===== src/rtl/video_ppi_if.sv =====
// CPU I/O bus between the Z80/8080 core and the video PPI stage.
// The master drives the address, write data and strobes; the slave returns registered read data.
interface video_ppi_if;
    logic [7:0] io_addr;
    logic [7:0] io_din;
    logic       io_wr;
    logic       io_rd;
    logic [7:0] io_dout;

    modport master (output io_addr, output io_din, output io_wr, output io_rd, input io_dout);
    modport slave  (input io_addr, input io_din, input io_wr, input io_rd, output io_dout);
endinterface


===== src/rtl/video_ppi.sv =====
// Mode-0 8255-style PPI feeding scroll/border/mode512 to the display block,
// plus a palette-port write strobe retimed onto the 12 MHz pixel enable.
module video_ppi #(
    parameter int unsigned PAL_HOLD = 4,
    parameter logic [7:0]  PAL_PORT = 8'h0C
) (
    input  logic        clk_sys,
    input  logic        reset_n,
    input  logic        ce_12mp,
    video_ppi_if.slave  io,
    input  logic [7:0]  pa_in,
    input  logic [7:0]  pb_in,
    input  logic [7:0]  pc_in,
    output logic [7:0]  pc_out,
    output logic [7:0]  scroll,
    output logic [3:0]  border,
    output logic        mode512,
    output logic        pal_we,
    output logic [7:0]  pal_data
);

    typedef enum logic [1:0] {S_IDLE, S_ARM, S_HOLD, S_GAP} pal_state_t;

    localparam logic [3:0] HOLD_LOAD = 4'(PAL_HOLD - 1);

    logic [7:0] ctrl;
    logic [7:0] a_lat;
    logic [7:0] b_lat;
    logic [7:0] c_lat;
    logic [7:0] dout_q;
    logic       ppi_sel;
    logic       pal_wr;
    logic       a_in;
    logic       b_in;
    logic       cu_in;
    logic       cl_in;
    logic [7:0] a_pin;
    logic [7:0] b_pin;
    logic [7:0] c_pin;
    logic [7:0] rd_val;
    logic       ctrl_unused;

    pal_state_t state;
    pal_state_t state_n;
    logic [3:0] cnt;
    logic [3:0] cnt_n;
    logic       we_n;
    logic [7:0] data_n;

    assign ppi_sel = (io.io_addr[7:2] == 6'd0);
    assign pal_wr  = io.io_wr && (io.io_addr == PAL_PORT);

    assign a_in  = ctrl[4];
    assign b_in  = ctrl[1];
    assign cu_in = ctrl[3];
    assign cl_in = ctrl[0];

    // Mode-select bits are retained in ctrl but never alter behaviour.
    assign ctrl_unused = ^{ctrl[7:5], ctrl[2]};

    assign a_pin = a_in ? 8'hFF : a_lat;
    assign b_pin = b_in ? 8'hFF : b_lat;
    assign c_pin = {cu_in ? 4'hF : c_lat[7:4], cl_in ? 4'hF : c_lat[3:0]};

    assign scroll     = a_pin;
    assign border     = b_pin[3:0];
    assign mode512    = b_pin[4];
    assign pc_out     = c_pin;
    assign io.io_dout = dout_q;

    always_comb begin
        rd_val = 8'hFF;
        unique case (io.io_addr[1:0])
            2'd0: rd_val = 8'hFF;
            2'd1: rd_val = {cu_in ? pc_in[7:4] : c_lat[7:4], cl_in ? pc_in[3:0] : c_lat[3:0]};
            2'd2: rd_val = b_in ? pb_in : b_lat;
            2'd3: rd_val = a_in ? pa_in : a_lat;
            default: rd_val = 8'hFF;
        endcase
    end

    always_ff @(posedge clk_sys or negedge reset_n) begin
        if (!reset_n) begin
            ctrl   <= 8'h9B;
            a_lat  <= '0;
            b_lat  <= '0;
            c_lat  <= '0;
            dout_q <= '0;
        end else begin
            if (io.io_wr && ppi_sel) begin
                unique case (io.io_addr[1:0])
                    2'd0: begin
                        if (io.io_din[7]) begin
                            ctrl  <= io.io_din;
                            a_lat <= '0;
                            b_lat <= '0;
                            c_lat <= '0;
                        end else begin
                            c_lat[io.io_din[3:1]] <= io.io_din[0];
                        end
                    end
                    2'd1: c_lat <= io.io_din;
                    2'd2: b_lat <= io.io_din;
                    2'd3: a_lat <= io.io_din;
                    default: ;
                endcase
            end
            if (io.io_rd && ppi_sel) begin
                dout_q <= rd_val;
            end
        end
    end

    always_ff @(posedge clk_sys or negedge reset_n) begin
        if (!reset_n) begin
            state    <= S_IDLE;
            cnt      <= '0;
            pal_we   <= 1'b0;
            pal_data <= '0;
        end else begin
            state    <= state_n;
            cnt      <= cnt_n;
            pal_we   <= we_n;
            pal_data <= data_n;
        end
    end

    // A write during HOLD cuts the strobe and forces one low pixel tick so the display sees a new edge.
    always_comb begin
        state_n = state;
        cnt_n   = cnt;
        we_n    = pal_we;
        data_n  = pal_data;
        unique case (state)
            S_IDLE: begin
                if (pal_wr) begin
                    data_n  = io.io_din;
                    state_n = S_ARM;
                end
            end
            S_ARM: begin
                if (pal_wr) begin
                    data_n = io.io_din;
                end
                if (ce_12mp) begin
                    we_n    = 1'b1;
                    cnt_n   = HOLD_LOAD;
                    state_n = S_HOLD;
                end
            end
            S_HOLD: begin
                if (pal_wr) begin
                    data_n  = io.io_din;
                    we_n    = 1'b0;
                    state_n = S_GAP;
                end else if (ce_12mp) begin
                    if (cnt == 4'd0) begin
                        we_n    = 1'b0;
                        state_n = S_IDLE;
                    end else begin
                        cnt_n = cnt - 4'd1;
                    end
                end
            end
            S_GAP: begin
                if (pal_wr) begin
                    data_n = io.io_din;
                end
                if (ce_12mp) begin
                    state_n = S_ARM;
                end
            end
            default: state_n = S_IDLE;
        endcase
    end

endmodule


===== src/flat_wrapper.sv =====
// flat-port wrapper written by rule: the top's interface ports become plain ports
module video_ppi_flat 
#(
    parameter int unsigned PAL_HOLD = 4,
    parameter logic [7:0]  PAL_PORT = 8'h0C
)
  (clk_sys, reset_n, ce_12mp, pa_in, pb_in, pc_in, pc_out, scroll, border, mode512, pal_we, pal_data, io_io_addr, io_io_din, io_io_wr, io_io_rd, io_io_dout);
  video_ppi_if io_i ();
  input  logic clk_sys;
  input  logic reset_n;
  input  logic ce_12mp;
  input  logic [7:0] pa_in;
  input  logic [7:0] pb_in;
  input  logic [7:0] pc_in;
  output logic [7:0] pc_out;
  output logic [7:0] scroll;
  output logic [3:0] border;
  output logic mode512;
  output logic pal_we;
  output logic [7:0] pal_data;
  input wire logic [$bits(io_i.io_addr)-1:0] io_io_addr;
  input wire logic [$bits(io_i.io_din)-1:0] io_io_din;
  input wire logic [$bits(io_i.io_wr)-1:0] io_io_wr;
  input wire logic [$bits(io_i.io_rd)-1:0] io_io_rd;
  output wire logic [$bits(io_i.io_dout)-1:0] io_io_dout;
  assign io_i.io_addr = io_io_addr;
  assign io_i.io_din = io_io_din;
  assign io_i.io_wr = io_io_wr;
  assign io_i.io_rd = io_io_rd;
  assign io_io_dout = io_i.io_dout;
  video_ppi #(.PAL_HOLD(PAL_HOLD), .PAL_PORT(PAL_PORT)) u_core (.clk_sys(clk_sys), .reset_n(reset_n), .ce_12mp(ce_12mp), .io(io_i), .pa_in(pa_in), .pb_in(pb_in), .pc_in(pc_in), .pc_out(pc_out), .scroll(scroll), .border(border), .mode512(mode512), .pal_we(pal_we), .pal_data(pal_data));
endmodule

===== config.mk =====
export PLATFORM = ihp-sg13g2
export DESIGN_NAME = video_ppi_flat
export DESIGN_NICKNAME = d
export VERILOG_FILES = /design/src/rtl/video_ppi_if.sv /design/src/rtl/video_ppi.sv /design/src/flat_wrapper.sv
export SDC_FILE = /design/constraint.sdc
export NUM_CORES = 1
export LEC_CHECK = 0
export ABC_AREA = 1
export BUFFER_PORTS_ARGS = -buffer_cell sg13g2_buf_2
export CAP_MARGIN = 0
export CORE_MARGIN = 35
export CORE_UTILIZATION = 55
export DETAILED_ROUTE_END_ITERATION = 8
export GPL_TIMING_DRIVEN = 0
export PLACE_DENSITY_LB_ADDON = 0.3
export SYNTH_ARGS = -nofsm -noshare
export SYNTH_HDL_FRONTEND = slang
export SYNTH_SLANG_ARGS = --single-unit

===== constraint.sdc =====
create_clock -name clk_sys -period 2.4 [get_ports clk_sys]
set_input_delay 0.48 -clock clk_sys [delete_from_list [all_inputs] [get_ports clk_sys]]
set_output_delay 0.48 -clock clk_sys [all_outputs]
set_load 0.05 [all_outputs]

===== ihp-sg13g2_excerpts/config.mk =====
# From ihp-sg13g2/config.mk (excerpt)
# The design's config.mk overrides what is set with ?=.
export DONT_USE_CELLS += \
sg13g2_lgcp_1 \
sg13g2_sighold \
sg13g2_slgcp_1 \
sg13g2_dfrbp_2
export MIN_ROUTING_LAYER    ?= Metal2
export MAX_ROUTING_LAYER    ?= Metal5

===== ihp-sg13g2_excerpts/tech.lef =====
# From ihp-sg13g2/lef/sg13g2_tech.lef (excerpt)
LAYER Metal1
  TYPE ROUTING ;
  DIRECTION HORIZONTAL ;
  PITCH 0.42 ;
  WIDTH 0.16 ;
END Metal1
LAYER Metal2
  TYPE ROUTING ;
  DIRECTION VERTICAL ;
  PITCH 0.48 ;
  WIDTH 0.20 ;
END Metal2
LAYER Metal3
  TYPE ROUTING ;
  DIRECTION HORIZONTAL ;
  PITCH 0.42 ;
  WIDTH 0.20 ;
END Metal3
LAYER Metal4
  TYPE ROUTING ;
  DIRECTION VERTICAL ;
  PITCH 0.48 ;
  WIDTH 0.20 ;
END Metal4
LAYER Metal5
  TYPE ROUTING ;
  DIRECTION HORIZONTAL ;
  PITCH 0.42 ;
  WIDTH 0.20 ;
END Metal5
# From ihp-sg13g2/lef/sg13g2_stdcell.lef (excerpt)
SITE CoreSite
  CLASS CORE ;
  SIZE 0.48 BY 3.78 ;
END CoreSite

===== ihp-sg13g2_excerpts/setRC.tcl =====
# From ihp-sg13g2/setRC.tcl (excerpt)
# Resistance in kohm and capacitance in pF, per um of wire. Final timing uses extracted values instead.
set_layer_rc -layer Metal2 -resistance 2.53519E-03 -capacitance 1.69121E-04
set_layer_rc -layer Metal3 -resistance 1.54329E-03 -capacitance 1.82832E-04
set_layer_rc -layer Metal4 -resistance 6.31424E-04 -capacitance 1.66454E-04
set_layer_rc -layer Metal5 -resistance 6.84051E-04 -capacitance 8.57431E-05
set_wire_rc -signal -resistance 2.07259E-03 -capacitance 1.73072E-04
set_wire_rc -clock -resistance 2.48603E-03 -capacitance 1.44812E-04

===== ihp-sg13g2_excerpts/cells.lib =====
/* An excerpt, not the whole library; the values are those that the flow read. Cells: for some kinds
   of gate, the type with the most instances after synthesis of run 1. It also covers part of the
   worst setup path after layout of run 1. Some of that path's arcs have their delay table, with
   only the index points near the path's slews and loads. Everything else is left out. */
/* ihp-sg13g2/lib/sg13g2_stdcell_typ_1p20V_25C.lib */
library (sg13g2_stdcell_typ_1p20V_25C) {
  delay_model : table_lookup;
  capacitive_load_unit (1,pf);
  leakage_power_unit : "1pW";
  time_unit : "1ns";
  voltage_unit : "1V";
  nom_temperature : 25;
  nom_voltage : 1.2;
  operating_conditions (sg13g2_stdcell_typ_1p20V_25C) {
    process : 1;
    temperature : 25;
    voltage : 1.2;
  }
  lu_table_template (TIMING_DELAY_7x7ds1) {
    variable_1 : input_net_transition;
    variable_2 : total_output_net_capacitance;
  }
  cell (sg13g2_buf_1) {
    area : 7.2576;
    pin (X) {
      direction : "output";
      function : "A";
      max_capacitance : 0.3;
      timing () {
        related_pin : "A";
        timing_sense : positive_unate;
        timing_type : combinational;
        cell_fall (TIMING_DELAY_7x7ds1) {
          index_1 ("0.0186, 0.0966");
          index_2 ("0.001, 0.0234, 0.039, 0.0648, 0.108");
          values ( \
            "0.0526983, 0.107891, 0.142774, 0.200168, 0.296146", \
            "0.0854813, 0.142136, 0.177085, 0.234525, 0.330515" \
          );
        }
      }
    }
    pin (A) {
      direction : "input";
      capacitance : 0.00226339;
      rise_capacitance : 0.00229273;
      fall_capacitance : 0.00223405;
    }
  }
  cell (sg13g2_buf_4) {
    area : 14.5152;
    pin (X) {
      direction : "output";
      function : "A";
      max_capacitance : 1.2;
      timing () {
        related_pin : "A";
        timing_sense : positive_unate;
        timing_type : combinational;
        cell_fall (TIMING_DELAY_7x7ds1) {
          index_1 ("0.0186, 0.0966, 0.174");
          index_2 ("0.001, 0.0936, 0.156");
          values ( \
            "0.0624446, 0.126646, 0.162059", \
            "0.0998451, 0.165055, 0.200625", \
            "0.124525, 0.191821, 0.227359" \
          );
        }
      }
    }
    pin (A) {
      direction : "input";
      capacitance : 0.00370215;
      rise_capacitance : 0.0038592;
      fall_capacitance : 0.00354511;
    }
  }
  cell (sg13g2_buf_8) {
    area : 23.5872;
    pin (X) {
      direction : "output";
      function : "A";
      max_capacitance : 2.4;
      timing () {
        related_pin : "A";
        timing_sense : positive_unate;
        timing_type : combinational;
        cell_fall (TIMING_DELAY_7x7ds1) {
          index_1 ("0.0186, 0.0966, 0.174");
          index_2 ("0.001, 0.1872");
          values ( \
            "0.0630408, 0.128584", \
            "0.100198, 0.166951", \
            "0.124937, 0.193854" \
          );
        }
      }
    }
    pin (A) {
      direction : "input";
      capacitance : 0.00856578;
      rise_capacitance : 0.00870885;
      fall_capacitance : 0.00842272;
    }
  }
  cell (sg13g2_dfrbpq_1) {
    area : 48.9888;
    cell_leakage_power : 510.516;
    pin (Q) {
      direction : "output";
      function : "IQ";
      max_capacitance : 0.3;
    }
    pin (CLK) {
      direction : "input";
      capacitance : 0.00276968;
      rise_capacitance : 0.00296935;
      fall_capacitance : 0.00253673;
    }
    pin (D) {
      direction : "input";
      capacitance : 0.00141962;
      rise_capacitance : 0.00140953;
      fall_capacitance : 0.00142972;
    }
    pin (RESET_B) {
      direction : "input";
      capacitance : 0.00508666;
      rise_capacitance : 0.00509659;
      fall_capacitance : 0.00507838;
    }
    ff (IQ,IQN) {
      clear : "RESET_B'";
      clocked_on : "CLK";
      next_state : "D";
    }
  }
  cell (sg13g2_nand2_1) {
    area : 7.2576;
    cell_leakage_power : 81.2456;
    pin (Y) {
      direction : "output";
      function : "!(A*B)";
      max_capacitance : 0.3;
    }
    pin (A) {
      direction : "input";
      capacitance : 0.00288593;
      rise_capacitance : 0.00292764;
      fall_capacitance : 0.00284422;
    }
    pin (B) {
      direction : "input";
      capacitance : 0.00297812;
      rise_capacitance : 0.00309603;
      fall_capacitance : 0.0028602;
    }
  }
  cell (sg13g2_nand2_2) {
    area : 10.8864;
    pin (Y) {
      direction : "output";
      function : "!(A*B)";
      max_capacitance : 0.6;
      timing () {
        related_pin : "A";
        timing_sense : negative_unate;
        timing_type : combinational;
        cell_fall (TIMING_DELAY_7x7ds1) {
          index_1 ("0.0186, 0.0966, 0.174");
          index_2 ("0.001, 0.0468");
          values ( \
            "0.027759, 0.128487", \
            "0.0486642, 0.169885", \
            "0.0604594, 0.205843" \
          );
        }
      }
    }
    pin (A) {
      direction : "input";
      capacitance : 0.00559162;
      rise_capacitance : 0.00568422;
      fall_capacitance : 0.00549903;
    }
    pin (B) {
      direction : "input";
      capacitance : 0.00571313;
      rise_capacitance : 0.00595231;
      fall_capacitance : 0.00547395;
    }
  }
  cell (sg13g2_nor2_2) {
    area : 10.8864;
    pin (Y) {
      direction : "output";
      function : "!(A+B)";
      max_capacitance : 0.3;
      timing () {
        related_pin : "B";
        timing_sense : negative_unate;
        timing_type : combinational;
        cell_rise (TIMING_DELAY_7x7ds1) {
          index_1 ("0.0186, 0.0966, 0.174");
          index_2 ("0.001, 0.0234");
          values ( \
            "0.0310609, 0.0993172", \
            "0.0515849, 0.133242", \
            "0.062146, 0.161613" \
          );
        }
      }
    }
    pin (A) {
      direction : "input";
      capacitance : 0.00580332;
      rise_capacitance : 0.0057576;
      fall_capacitance : 0.00584904;
    }
    pin (B) {
      direction : "input";
      capacitance : 0.00560432;
      rise_capacitance : 0.00575112;
      fall_capacitance : 0.00545751;
    }
  }
  cell (sg13g2_o21ai_1) {
    area : 9.072;
    cell_leakage_power : 126.64;
    pin (Y) {
      direction : "output";
      function : "!((A1+A2)*B1)";
      max_capacitance : 0.3;
      timing () {
        related_pin : "A2";
        timing_sense : negative_unate;
        timing_type : combinational;
        cell_rise (TIMING_DELAY_7x7ds1) {
          index_1 ("0.0966, 0.174");
          index_2 ("0.001, 0.0234, 0.039");
          values ( \
            "0.0878974, 0.251992, 0.359716", \
            "0.108542, 0.286795, 0.394957" \
          );
        }
      }
    }
    pin (A1) {
      direction : "input";
      capacitance : 0.00337155;
      rise_capacitance : 0.00346418;
      fall_capacitance : 0.00327892;
    }
    pin (A2) {
      direction : "input";
      capacitance : 0.0033406;
      rise_capacitance : 0.00352754;
      fall_capacitance : 0.00315366;
    }
    pin (B1) {
      direction : "input";
      capacitance : 0.00320963;
      rise_capacitance : 0.00329962;
      fall_capacitance : 0.00311964;
    }
  }
}

==> The excerpt's cells in the synthesized netlist of run 1 <==
{ "synth_cells_by_type": {"columns": ["lib_cell", "n", "area_um2"], "rows": [
  ["nand2_1", 109, 791.1],
  ["dfrbpq_1", 51, 2498.4],
  ["o21ai_1", 50, 453.6],
  ["nand2_2", 8, 87.1],
  ["nor2_2", 8, 87.1],
  ["buf_1", 4, 29.0],
  ["buf_8", 3, 70.8],
  ["buf_4", 2, 29.0],
  ["other types (15)", 171, 1382.6],
  ["total", 406, 5428.7]
]} }

==> Cell delays on the worst setup path of the routed design of run 1 <==
With extracted wires. A load is pins plus wire; the timer also models wire resistance, so a delay can differ from the table's value at that load.
{ "layout_launch": {"path_type": "input-to-reg", "port_arrival_ns": 0.4800} }
{ "layout_path_arcs": {"columns": ["lib_cell", "pins", "edge_in_out", "wire_delay_in_ns", "in_slew_ns", "fanout", "output_load_pF", "arc_delay_ns"], "rows": [
  ["buf_8", "A->X", "fall->fall", 0.0005, 0.0009, 3, 0.0117, 0.0584],
  ["buf_1", "A->X", "fall->fall", 0.0001, 0.0193, 8, 0.0473, 0.1612],
  ["nor2_2", "B->Y", "fall->rise", 0.0007, 0.1508, 3, 0.0166, 0.1242],
  ["nand2_1", "A->Y", "rise->fall", 0.0002, 0.1042, 1, 0.0126, 0.1137],
  ["nor2_2", "B->Y", "fall->rise", 0.0002, 0.0934, 2, 0.0109, 0.0867],
  ["nand2_2", "A->Y", "rise->fall", 0.0001, 0.0716, 2, 0.0082, 0.0600],
  ["buf_4", "A->X", "fall->fall", 0.0001, 0.0444, 3, 0.0110, 0.0818],
  ["buf_1", "A->X", "fall->fall", 0.0000, 0.0242, 8, 0.0399, 0.1468],
  ["buf_4", "A->X", "fall->fall", 0.0007, 0.1282, 3, 0.0127, 0.1182],
  ["buf_1", "A->X", "fall->fall", 0.0001, 0.0285, 8, 0.0314, 0.1297],
  ["o21ai_1", "A2->Y", "fall->rise", 0.0004, 0.1026, 1, 0.0052, 0.1208]
]} }
{ "layout_capture": {"arrival_time_ns": 1.6845, "required_time_ns": 2.4929, "setup_slack_ns": 0.8084} }

==> results.md, run 1 <==
* Fin util at 69.65%
* DR WL/cell at 26.75 um
* Switch share at 23.76%
* Initial antenna violation count at 0
* Share of layout cells above drive strength 1 at 23.15%
* P_sw at 0.4763 mW
* Synth warnings at 1
* Vias in the first global route at 3094
* IO Count at 83
* Endpoint class of the critical path: register
* Final hold vios at 0
* Buffers on Ports at 80
* Hold Path Class: register to register
* Final net count at 569
* Mapped Cells at 406
* Core ar. at 9344 um^2
* Critical path class: input port to register
* Seq/Total Area, Yosys at 46.02%
* CTS Sinks at 51
* H-tree Lvls at 3
* Cell Count, Final, Fillers Out at 527
* DIE AREA at 28680 um^2
* Slew Limit Fails at 0
* Syn Nets at 451
* Synth top area share at 46.02%
* Most frequent cell after synthesis: nand2_1
* Clk root buf: buf_4
* Clock slew at reported path FFs at 0.05 ns
* GRT Util Overall at 6.517%
* GP Congestion at 0.5488
* Initial Util at 58.10%
* Comb pwr share at 19.0%
* LEAKAGE at 206.3 nW
* FMAX at 628.3 MHz
* Drt pass-1 iters at 4
* P per Cell Area at 308.0 nW/um^2
* Vias/cell at 5.835
* CTS resizes at 0
* Final Power at 2.004 mW
* TritonCTS buffer count at 9
* DP Cell Count at 513
* Vias at 3075
* # diodes at 0
* Worst-skew pair later-pin latency at 0.23 ns
* CP Max Fanout at 8
* Hold Buf Count CTS at 0
* Clock tree buffer depth at 2
* Yosys cell types at 23
* Yosys top cell by area: dfrbpq_1
* Worst Setup Slack post-DPL at 0.5989 ns
* Syn Area/Cell at 13.37 um^2
* Setup Viol. Count Final at 0
* Top_reg_cell synth: dfrbpq_1
* Max-fanout violation count at 0
* Status: complete, no violations
* Worst IR Drop VDD at 8244 uV
* Sequential power share at 64.5%
* Top cells by area, synth: dfrbpq_1, nand2_1, o21ai_1
* Critical path data arrival time at 1.68 ns
* Max-Cap Viols at 0
* CP required at 2.49 ns
* Final WS setup at 0.8084 ns
* TNS Setup at 0 ns
* Post-CTS setup buffers at 0
* Clock Skew at 0.002622 ns
* Max_slew headroom at 89.79%
* Final period utilization at 66.32%
* Post-route minimum period at 1.592 ns
* Overflow after GRT at 0
* Proportion of power drawn by the clock network at 16.5%
* DRC Markers at 0
* WL final at 14100 um
* Row Count at 25
* DRC violation total after the first TritonRoute iteration at 193
* FF-to-FF setup slack at 1.39 ns
* Internal power at 1.528 mW
* Top post-synthesis cells by count: nand2_1, dfrbpq_1, o21ai_1
* Die W at 169.4 um
* CTS tree: built
* Slew @ Worst Pin at 0.2561 ns
* Largest net degree at the start of global routing at 9
* Post-DP HPWL at 11830 um
* Tap Cells at 0
* P&R area growth vs syn at 19.89%
* Mapped Area at 5429 um^2
* CP Launch Type: input port
* RSZ-0062 raised after global routing: false
* First-pass GRT wire length at 20980 um
* Final ANT Viol Nets at 0
* Filler cell count at 501
* Chip Height at 169.4 um
* Synthesis-stage register bit count at 51
[kinds of logic (layout without fill, tap and decap cells)]
| logic type | Yosys count | in the layout | synth area share, % |
|---|---|---|---|
| and+or+nand+nor | 225 | 225 | 34.02 |
| AOI/OAI and AO/OA | 73 | 73 | 12.37 |
| buffers and inverters | 57 | 178 | 7.587 |
| DFF | 51 | 51 | 46.02 |
[power by group through the flow]
stage | Combinational, mW | Clock [mW] | Sequential [mW]
2_1_floorplan | 0.197 | 0 | 1.35
3_3_place_gp | 0.361 | 0 | 1.30
3_5_place_dp | 0.381 | 0 | 1.31
4_1_cts | 0.383 | 0.340 | 1.29
5_1_grt | 0.422 | 0.368 | 1.30
6_report | 0.381 | 0.331 | 1.29
[critical path: stages]
cell and delay (ns):
buf_8 0.06, buf_1 0.16, nor2_2 0.12, nand2_1 0.11
nor2_2 0.09, nand2_2 0.06, buf_4 0.08, buf_1 0.15
buf_4 0.12, buf_1 0.13, o21ai_1 0.12
[stage by stage]
stage | instance area, um^2 | hold slack, ns
final | 6508 | 0.2940
after global routing | 6508 | 0.3102
after CTS | 6508 | 0.2943
after detailed placement | 6350 | 0.2798
after global placement | 6154 | 0.2766
after floorplan | 5429 | 0.2657
[cell type report]
cell class	count	area, um^2	share of cell area, %
sequential	51	2498	38.39
clock buffer	9	130.6	2.007
multi-input combinational	298	2518	38.70
buffer	13	165.1	2.537
timing repair buffer	107	921.7	14.16
inverter	44	246.8	3.791
clock inverter	5	27.22	0.4182
[final timing paths]
check / startpoint / to / cells after the start
worst max register to register: u_core.ctrl[1] / u_core.io.io_dout[2] / 7
max in group asynchronous: reset_n / u_core.a_lat[6] / 5
worst max-delay path: io_io_addr[0] / u_core.pal_data[5] / 11
worst min register to register: u_core.io.io_dout[6] / u_core.io.io_dout[6] / 2
worst min-delay path: u_core.io.io_dout[6] / u_core.io.io_dout[6] / 2
min in group asynchronous: reset_n / u_core.b_lat[3] / 3
[flip-flops by register name (all words and copies together), names as in the netlist]
name	flops
u_core.a_lat	8
u_core.b_lat	8
u_core.c_lat	8
u_core.io.io_dout	8
u_core.pal_data	8
u_core.cnt	4
u_core.ctrl	4
u_core.state	2
u_core.pal_we	1
[placed cells by master, fill, tap and decap left out]
cell type  netlist  final
nor2b_2          1      1
a21oi_2          1      1
o21ai_1         50     50
nand2_2          8      8
nand3_1         32     32
buf_1            4     31
dfrbpq_1        51     51
buf_8            3      3
nand2b_2         1      1
buf_2            4     84
nand2_1        109    109
or2_1            2      2
a21oi_1         21     21
nor3_1           9      9
nor3_2           1      1
nand4_1          4      4
nor2_2           8      8
nand2b_1        23     23
inv_1           40     45
buf_4            2     11
nor2_1          27     27
inv_2            4      4
a21o_1           1      1
[per-layer routing]
metal	global-route usage [%]	vias to the layer above	wire [um]
Metal4	0.1689	4	811
Metal2	16.00	1362	6949
Metal3	10.48	128	6315
Metal1	-	1581	-
Metal5	0	-	21
Note: power is estimated with default switching activity, not from simulation.
==> run 2, diff against run 1 <==
Settings changed: ABC_AREA 1 to 0, CORE_UTILIZATION 55 to 54.
Clock period 2.4 ns to 1.51 ns, I/O delays scaled along.
==> run 2 against run 1 <==
Largest cell class is now flip-flops and latches. Cell area decreased by 4.2%. Sequential cell count unchanged. Worst hold slack got worse by 0.016 ns. Cell count fell by 18%. Sequential share of layout area grew 1.7 points. Combinational power increased by 50%. Via count fell by 11%. Clock power up 60%. Global-route usage shrank 0.22 points. Utilization decreased by 1.9 points. Power is 58% higher.
==> results.md, run 2 <==
* Clock tree buffer depth at 2 (unchanged)
* Final period utilization at 93.58%
* Share of layout cells above drive strength 1 at 23.61% (was 23.15%)
* Mapped Cells at 310 (was 406)
* DP Cell Count at 418 (was 513)
* Critical path data arrival time at 1.53 ns (was 1.68 ns)
* Area taken by multi-input logic gates at 2373 um^2 (was 2518 um^2)
* Max_slew headroom at 84.65% (was 89.79%)
* Sequential power share at 65.3% (was 64.5%)
* R2R Path End: u_core.io.io_dout[4] (was u_core.io.io_dout[2])
* Max-Cap Viols at 0 (unchanged)
* Drt pass-1 iters at 4 (unchanged)
* CP required at 1.63 ns (was 2.49 ns)
* P per Cell Area at 508.5 nW/um^2 (was 308.0 nW/um^2)
* RSZ-0062 raised after global routing: false (unchanged)
* TritonCTS buffer count at 9 (unchanged)
* Critical Path End: u_core.pal_we (was u_core.pal_data[5])
* Buffers on Ports at 82 (was 80)
* Delay-heaviest family, CP: simple AND/OR/NAND/NOR gates (was buffers and inverters)
* Cell Area, Placed at 6076 um^2 (was 6350 um^2)
* Top cells by area, synth: dfrbpq_1, mux2_1, o21ai_1 (was dfrbpq_1, nand2_1, o21ai_1)
* Clk root buf: buf_4 (unchanged)
* First-pass GRT wire length at 19810 um (was 20980 um)
* Post-route minimum period at 1.413 ns
* Worst-skew pair later-pin latency at 0.24 ns (was 0.23 ns)
* CTS Sinks at 51 (unchanged)
* Most used cell, CP: o21ai_1 (was buf_1)
* Die W at 167.6 um (was 169.4 um)
* Slew Limit Fails at 0 (unchanged)
* Clock Skew at 0.007374 ns (was 0.002622 ns)
* Setup crit start: io_io_addr[6] (was io_io_addr[0])
* Mapped Area at 5144 um^2 (was 5429 um^2)
* Top post-synthesis cells by count: dfrbpq_1, o21ai_1, nand2b_1 (was nand2_1, dfrbpq_1, o21ai_1)
* FMAX at 707.7 MHz
* Yosys cell types at 28 (was 23)
* Top_reg_cell synth: dfrbpq_1 (unchanged)
* Cell Count, Final, Fillers Out at 432 (was 527)
* Crit-path max cell delay at 0.30 ns (was 0.16 ns)
* GRT Util Overall at 6.301% (was 6.517%)
* Row Count at 25 (unchanged)
* Setup Viol. Count Final at 0 (unchanged)
* CP Max Fanout at 8 (unchanged)
* DIE AREA at 28090 um^2 (was 28680 um^2)
* # diodes at 0 (unchanged)
* Hold Path Class: input port to register (was register to register)
* Design Area, Final at 6238 um^2 (was 6508 um^2)
* Vias in the first global route at 2721 (was 3094)
* H-tree Lvls at 3 (unchanged)
* Final net count at 474 (was 569)
* TNS Setup at 0 ns (unchanged)
* Overflow after GRT at 0 (unchanged)
* Comb pwr share at 18.1% (was 19.0%)
* GP Congestion at 0.5475 (was 0.5488)
* Syn Area/Cell at 16.59 um^2 (was 13.37 um^2)
* Cell chain of the critical path: buf_2, or4_1, nor4_2, buf_8, buf_1, a21oi_2, o21ai_1, o21ai_1 (was buf_8, buf_1, nor2_2, nand2_1, nor2_2, nand2_2, buf_4, buf_1, buf_4, buf_1, o21ai_1)
* Tap Cells at 0 (unchanged)
* Switch share at 22.70% (was 23.76%)
* Synth top area share at 48.58% (was 46.02%)
* Status: complete, no violations (unchanged)
* IO Count at 83 (unchanged)
* Filler cell count at 464 (was 501)
* Yosys top cell by area: dfrbpq_1 (unchanged)
* Most frequent cells in the layout: buf_2, dfrbpq_1, buf_1, o21ai_1, nand2b_1 (was nand2_1, buf_2, dfrbpq_1, o21ai_1, inv_1)
* DRC Markers at 0 (unchanged)
* Critical path class: input port to register (unchanged)
* Syn Nets at 355 (was 451)
* Core ar. at 9208 um^2 (was 9344 um^2)
* Clock slew at reported path FFs at 0.05 ns (about the same)
* Worst path slowest cell: nor4_2 (was buf_1)
* R2R Path Start: u_core.ctrl[4] (was u_core.ctrl[1])
* Proportion of power drawn by the clock network at 16.7% (was 16.5%)
* FF/Latch Area at 2498 um^2 (unchanged)
* Crit path buf inv count at 3 (was 6)
* Seq/Total Area, Yosys at 48.58% (was 46.02%)
* Vias at 2722 (was 3075)
* Worst path depth at 8 (was 11)
* Initial antenna violation count at 0 (unchanged)
* Commonest non-fill, non-tap cell in the layout: buf_2 (was nand2_1)
* Final hold vios at 0 (unchanged)
* Most frequent cell after synthesis: dfrbpq_1 (was nand2_1)
* DR WL/cell at 31.22 um (was 26.75 um)
* Hold Buf Count CTS at 0 (unchanged)
* FF-to-FF setup slack at 0.25 ns (was 1.39 ns)
* Final ANT Viol Nets at 0 (unchanged)
* Synthesis-stage register bit count at 51 (unchanged)
* CP Launch Type: input port (unchanged)
* WL final at 13490 um (was 14100 um)
* Chip Height at 167.6 um (was 169.4 um)
* Largest net degree at the start of global routing at 9 (unchanged)
* Endpoint class of the critical path: register (unchanged)
* Max-fanout violation count at 0 (unchanged)
* P_sw at 0.7200 mW (was 0.4763 mW)
* R2R depth at 8 (was 7)
* P&R area growth vs syn at 21.27% (was 19.89%)
* Post-DP HPWL at 11190 um (was 11830 um)
* CTS tree: built (unchanged)
* Slew @ Worst Pin at 0.3850 ns (was 0.2561 ns)
* Vias/cell at 6.301 (was 5.835)
* Internal power at 2.452 mW (was 1.528 mW)
* Synth warnings at 1 (unchanged)
* Initial Util at 55.86% (was 58.10%)
* Fin util at 67.74% (was 69.65%)
* LEAKAGE at 219.0 nW (was 206.3 nW)
* DRC violation total after the first TritonRoute iteration at 235 (was 193)
* Worst IR Drop VDD at 4565 uV (was 8244 uV)
-- run 2: cell count changes in the layout (fill, tap and decap cells not counted), moves of 11 or more --
cell     before  now
mux2_1        0   23
inv_1        45   19
a21o_1        1   16
nand2_1     109   10
nor2_1       27   13
nor2b_1       0   13
nand3_1      32    5
a22oi_1       0   12
buf_1        31   42
o21ai_1      50   34
-- run 2: through the flow --
stage               hold slack [ns]  power [mW]  setup slack [ns]
floorplan                    0.2551       2.445            0.2191
global placement             0.2702       2.630           0.09921
detailed placement           0.2754       2.665           -0.1543
CTS                          0.2723       3.181         0.0003967
global route                 0.2661       3.278           0.03785
finish                       0.2778       3.172           0.09697
-- run 2: layer usage --
| layer | global-route usage, % | wire length (um) | vias to the layer above |
|---|---|---|---|
| Metal4 | 0 | 512 | 0 |
| Metal1 | - | - | 1375 |
| Metal2 | 15.34 | 6719 | 1248 |
| Metal5 | 0 | 0 | - |
| Metal3 | 10.36 | 6256 | 99 |
-- run 2: logic make-up (layout without fill, tap and decap cells) --
family          Yosys count  count (layout)  synth area share [%]
simple gates            100             100                 18.06
flops                    51              51                 48.58
buf+inv                  37             159                 5.291
mux                      23              23                 8.114
compound gates           99              99                 19.96
-- run 2: power by group through the flow --
stage / logic (mW) / clock network, mW / registers, mW
floorplan: 0.291 / 0 / 2.15
global placement: 0.536 / 0 / 2.09
detailed placement: 0.569 / 0 / 2.10
CTS: 0.574 / 0.536 / 2.07
global route: 0.621 / 0.575 / 2.08
finish: 0.573 / 0.529 / 2.07
-- run 2: layout make-up --
cell class | instances | share of cell area, %
clock buffers | 9 | 2.094
multi-input cells | 222 | 38.05
repair buffers | 108 | 15.01
plain buffers | 23 | 3.141
flip-flops and latches | 51 | 40.05
clock inverters | 5 | 0.4363
inverters | 14 | 1.222
-- run 2: how the worst min path moves through the flow --
stage,startpoint,to,slack (ns),cells after the start
6_report,io_io_din[0],u_core.ctrl[0],0.28,2
5_1_grt,io_io_din[0],u_core.ctrl[0],0.27,2
4_1_cts,io_io_din[0],u_core.ctrl[0],0.27,2
3_5_place_dp,u_core.io.io_dout[6],u_core.io.io_dout[6],0.28,2
3_3_place_gp,u_core.cnt[3],u_core.cnt[3],0.27,2
2_1_floorplan,u_core.cnt[3],u_core.cnt[3],0.26,2
-- run 2: worst register-to-register path: cells and delay by family, from the launching register on --
family | cells | stage delay [ns]
compound gates | 3 | 0.40
buf+inv | 4 | 0.46
flops | 1 | 0.17
mux | 1 | 0.14
-- run 2: what timing repair did --
action,in CTS,in global routing
setup buffers,0,0
setup endpoints to repair,0,4
gates resized for setup,0,2
==> run 3, diff against run 2 <==
Settings changed: CORE_UTILIZATION 54 to 55.
Clock period 1.51 ns to 1.8 ns, I/O delays scaled along.
==> run 3 against run 2 <==
Largest power group unchanged. Critical path depth fell by 2. Worst hold slack improved by 0.0054 ns. Clock-buffer cell count unchanged.
==> results.md, run 3 (synthesized netlist as in run 2, its figures left out) <==
* Clock slew at reported path FFs at 0.05 ns (about the same)
* DR WL Metal3 at 6395 um (was 6256 um)
* Critical path data arrival time at 1.19 ns (was 1.53 ns)
* Post-CTS setup buffers at 0 (unchanged)
* GRT Util Overall at 6.411% (was 6.301%)
* Drt pass-1 iters at 5 (was 4)
* Row Count at 24 (was 25)
* Overflow after GRT at 0 (unchanged)
* CP required at 1.44 ns (was 1.63 ns)
* Initial antenna violation count at 0 (unchanged)
* Chip Height at 166.7 um (was 167.6 um)
* Critical path class: register to output port (was input port to register)
* Status: complete, no violations (unchanged)
* Final period utilization at 86.10%
* Metal4 WL at 531 um (was 512 um)
* Clock tree buffer depth at 2 (unchanged)
* RSZ-0062 raised after global routing: false (unchanged)
* # diodes at 0 (unchanged)
* First-pass GRT wire length at 20060 um (was 19810 um)
* Worst-skew pair later-pin latency at 0.23 ns (was 0.24 ns)
* Largest net degree at the start of global routing at 9 (unchanged)
* Max Used Layer: Metal4 (unchanged)
* Hold Buf Count CTS at 0 (unchanged)
* Setup Viol. Count Final at 0 (unchanged)
* Final ANT Viol Nets at 0 (unchanged)
* DRT Metal2 WL at 6716 um (was 6719 um)
* CTS Sinks at 51 (unchanged)
* Slew Limit Fails at 0 (unchanged)
* DIE AREA at 27790 um^2 (was 28090 um^2)
* CTS resizes at 0 (unchanged)
* Slew @ Worst Pin at 0.3770 ns (was 0.3850 ns)
* TritonCTS buffer count at 9 (unchanged)
* Share of layout cells above drive strength 1 at 23.15% (was 23.61%)
* Die W at 166.7 um (was 167.6 um)
* Cell Count, Final, Fillers Out at 432 (unchanged)
* DR WL/cell at 31.58 um (was 31.22 um)
* Post-DP HPWL at 11300 um (was 11190 um)
* Initial Util at 58.77% (was 55.86%)
* Most frequent cells in the layout: buf_2, dfrbpq_1, buf_1, o21ai_1, nand2b_1 (unchanged)
* CTS tree: built (unchanged)
* DRC violation total after the first TritonRoute iteration at 237 (was 235)
* Commonest non-fill, non-tap cell in the layout: buf_2 (unchanged)
* DP Cell Count at 418 (unchanged)
* CP Launch Type: register (was input port)
* Max-Cap Viols at 0 (unchanged)
* IO Count at 83 (unchanged)
* Max-fanout violation count at 0 (unchanged)
* H-tree Lvls at 3 (unchanged)
* DRC Markers at 0 (unchanged)
* GP Congestion at 0.5416 (was 0.5475)
* WL final at 13640 um (was 13490 um)
* Core ar. at 8753 um^2 (was 9208 um^2)
* P&R area growth vs syn at 21.20% (was 21.27%)
* Post-route minimum period at 1.550 ns
* Final net count at 474 (unchanged)
* P per Cell Area at 426.7 nW/um^2 (was 508.5 nW/um^2)
* Hold slack at 0.2832 ns (was 0.2778 ns)
* Vias/cell at 6.403 (was 6.301)
* Clk root buf: buf_4 (unchanged)
* TNS Setup at 0 ns (unchanged)
* CP Max Fanout at 8 (unchanged)
* LEAKAGE at 193.5 nW (was 219.0 nW)
* Vias at 2766 (was 2722)
* Hold Path Class: register to register (was input port to register)
* Max_slew headroom at 84.96% (was 84.65%)
* Buffers on Ports at 82 (unchanged)
* Clock Skew at 0.006545 ns (was 0.007374 ns)
* Tap Cells at 0 (unchanged)
* Vias in the first global route at 2675 (was 2721)
* Final hold vios at 0 (unchanged)
* FMAX at 645.3 MHz
* Worst IR Drop VDD at 3755 uV (was 4565 uV)
* Endpoint class of the critical path: output port (was register)
-- run 3: report_power, final --
part | switching (mW) | total, mW | internal (mW)
clock network | 0.250 | 0.443 | 0.193
registers | 0.0610 | 1.74 | 1.68
logic | 0.292 | 0.478 | 0.186
-- run 3: final cells by class --
class	instances	area [um^2]
multi-input cells	222	2373
fillers	409	2518
clock buffers	9	130.6
repair buffers	108	932.6
flip-flops and latches	51	2498
inverters	14	76.20
plain buffers	23	196.0
clock inverters	5	27.22
-- run 3: final timing paths --
kind,end,from,cells after the start,slack (ns)
setup / recovery,scroll[6],u_core.ctrl[4],6,0.25
hold / removal,u_core.cnt[3],u_core.cnt[3],2,0.28
setup reg to reg,u_core.io.io_dout[2],u_core.ctrl[4],8,0.44
hold reg to reg,u_core.cnt[3],u_core.cnt[3],2,0.28
max in group asynchronous,u_core.c_lat[3],reset_n,3,1.00
min in group asynchronous,u_core.c_lat[6],reset_n,2,0.48
-- run 3: worst max-delay path: stages (launching register included) --
cell,delay [ns]
dfrbpq_1,0.18
buf_1,0.07
buf_1,0.14
buf_1,0.13
buf_1,0.19
nand2b_1,0.10
buf_2,0.15
-- run 3: metrics by stage --
step	power [mW]	utilization [%]	setup slack [ns]	instance area (um^2)
after floorplan	2.051	-	0.4511	5144
after global placement	2.206	67.27	0.3077	5888
after detailed placement	2.235	69.42	0.05752	6076
after CTS	2.666	71.23	0.2379	6234
after global routing	2.748	71.23	0.1448	6234
final	2.660	71.23	0.2503	6234
-- run 3: layer usage --
layer | up-vias | track usage, %
Metal5 | - | 0
Metal4 | 0 | 0
Metal3 | 79 | 10.75
Metal2 | 1312 | 15.34
Metal1 | 1375 | -
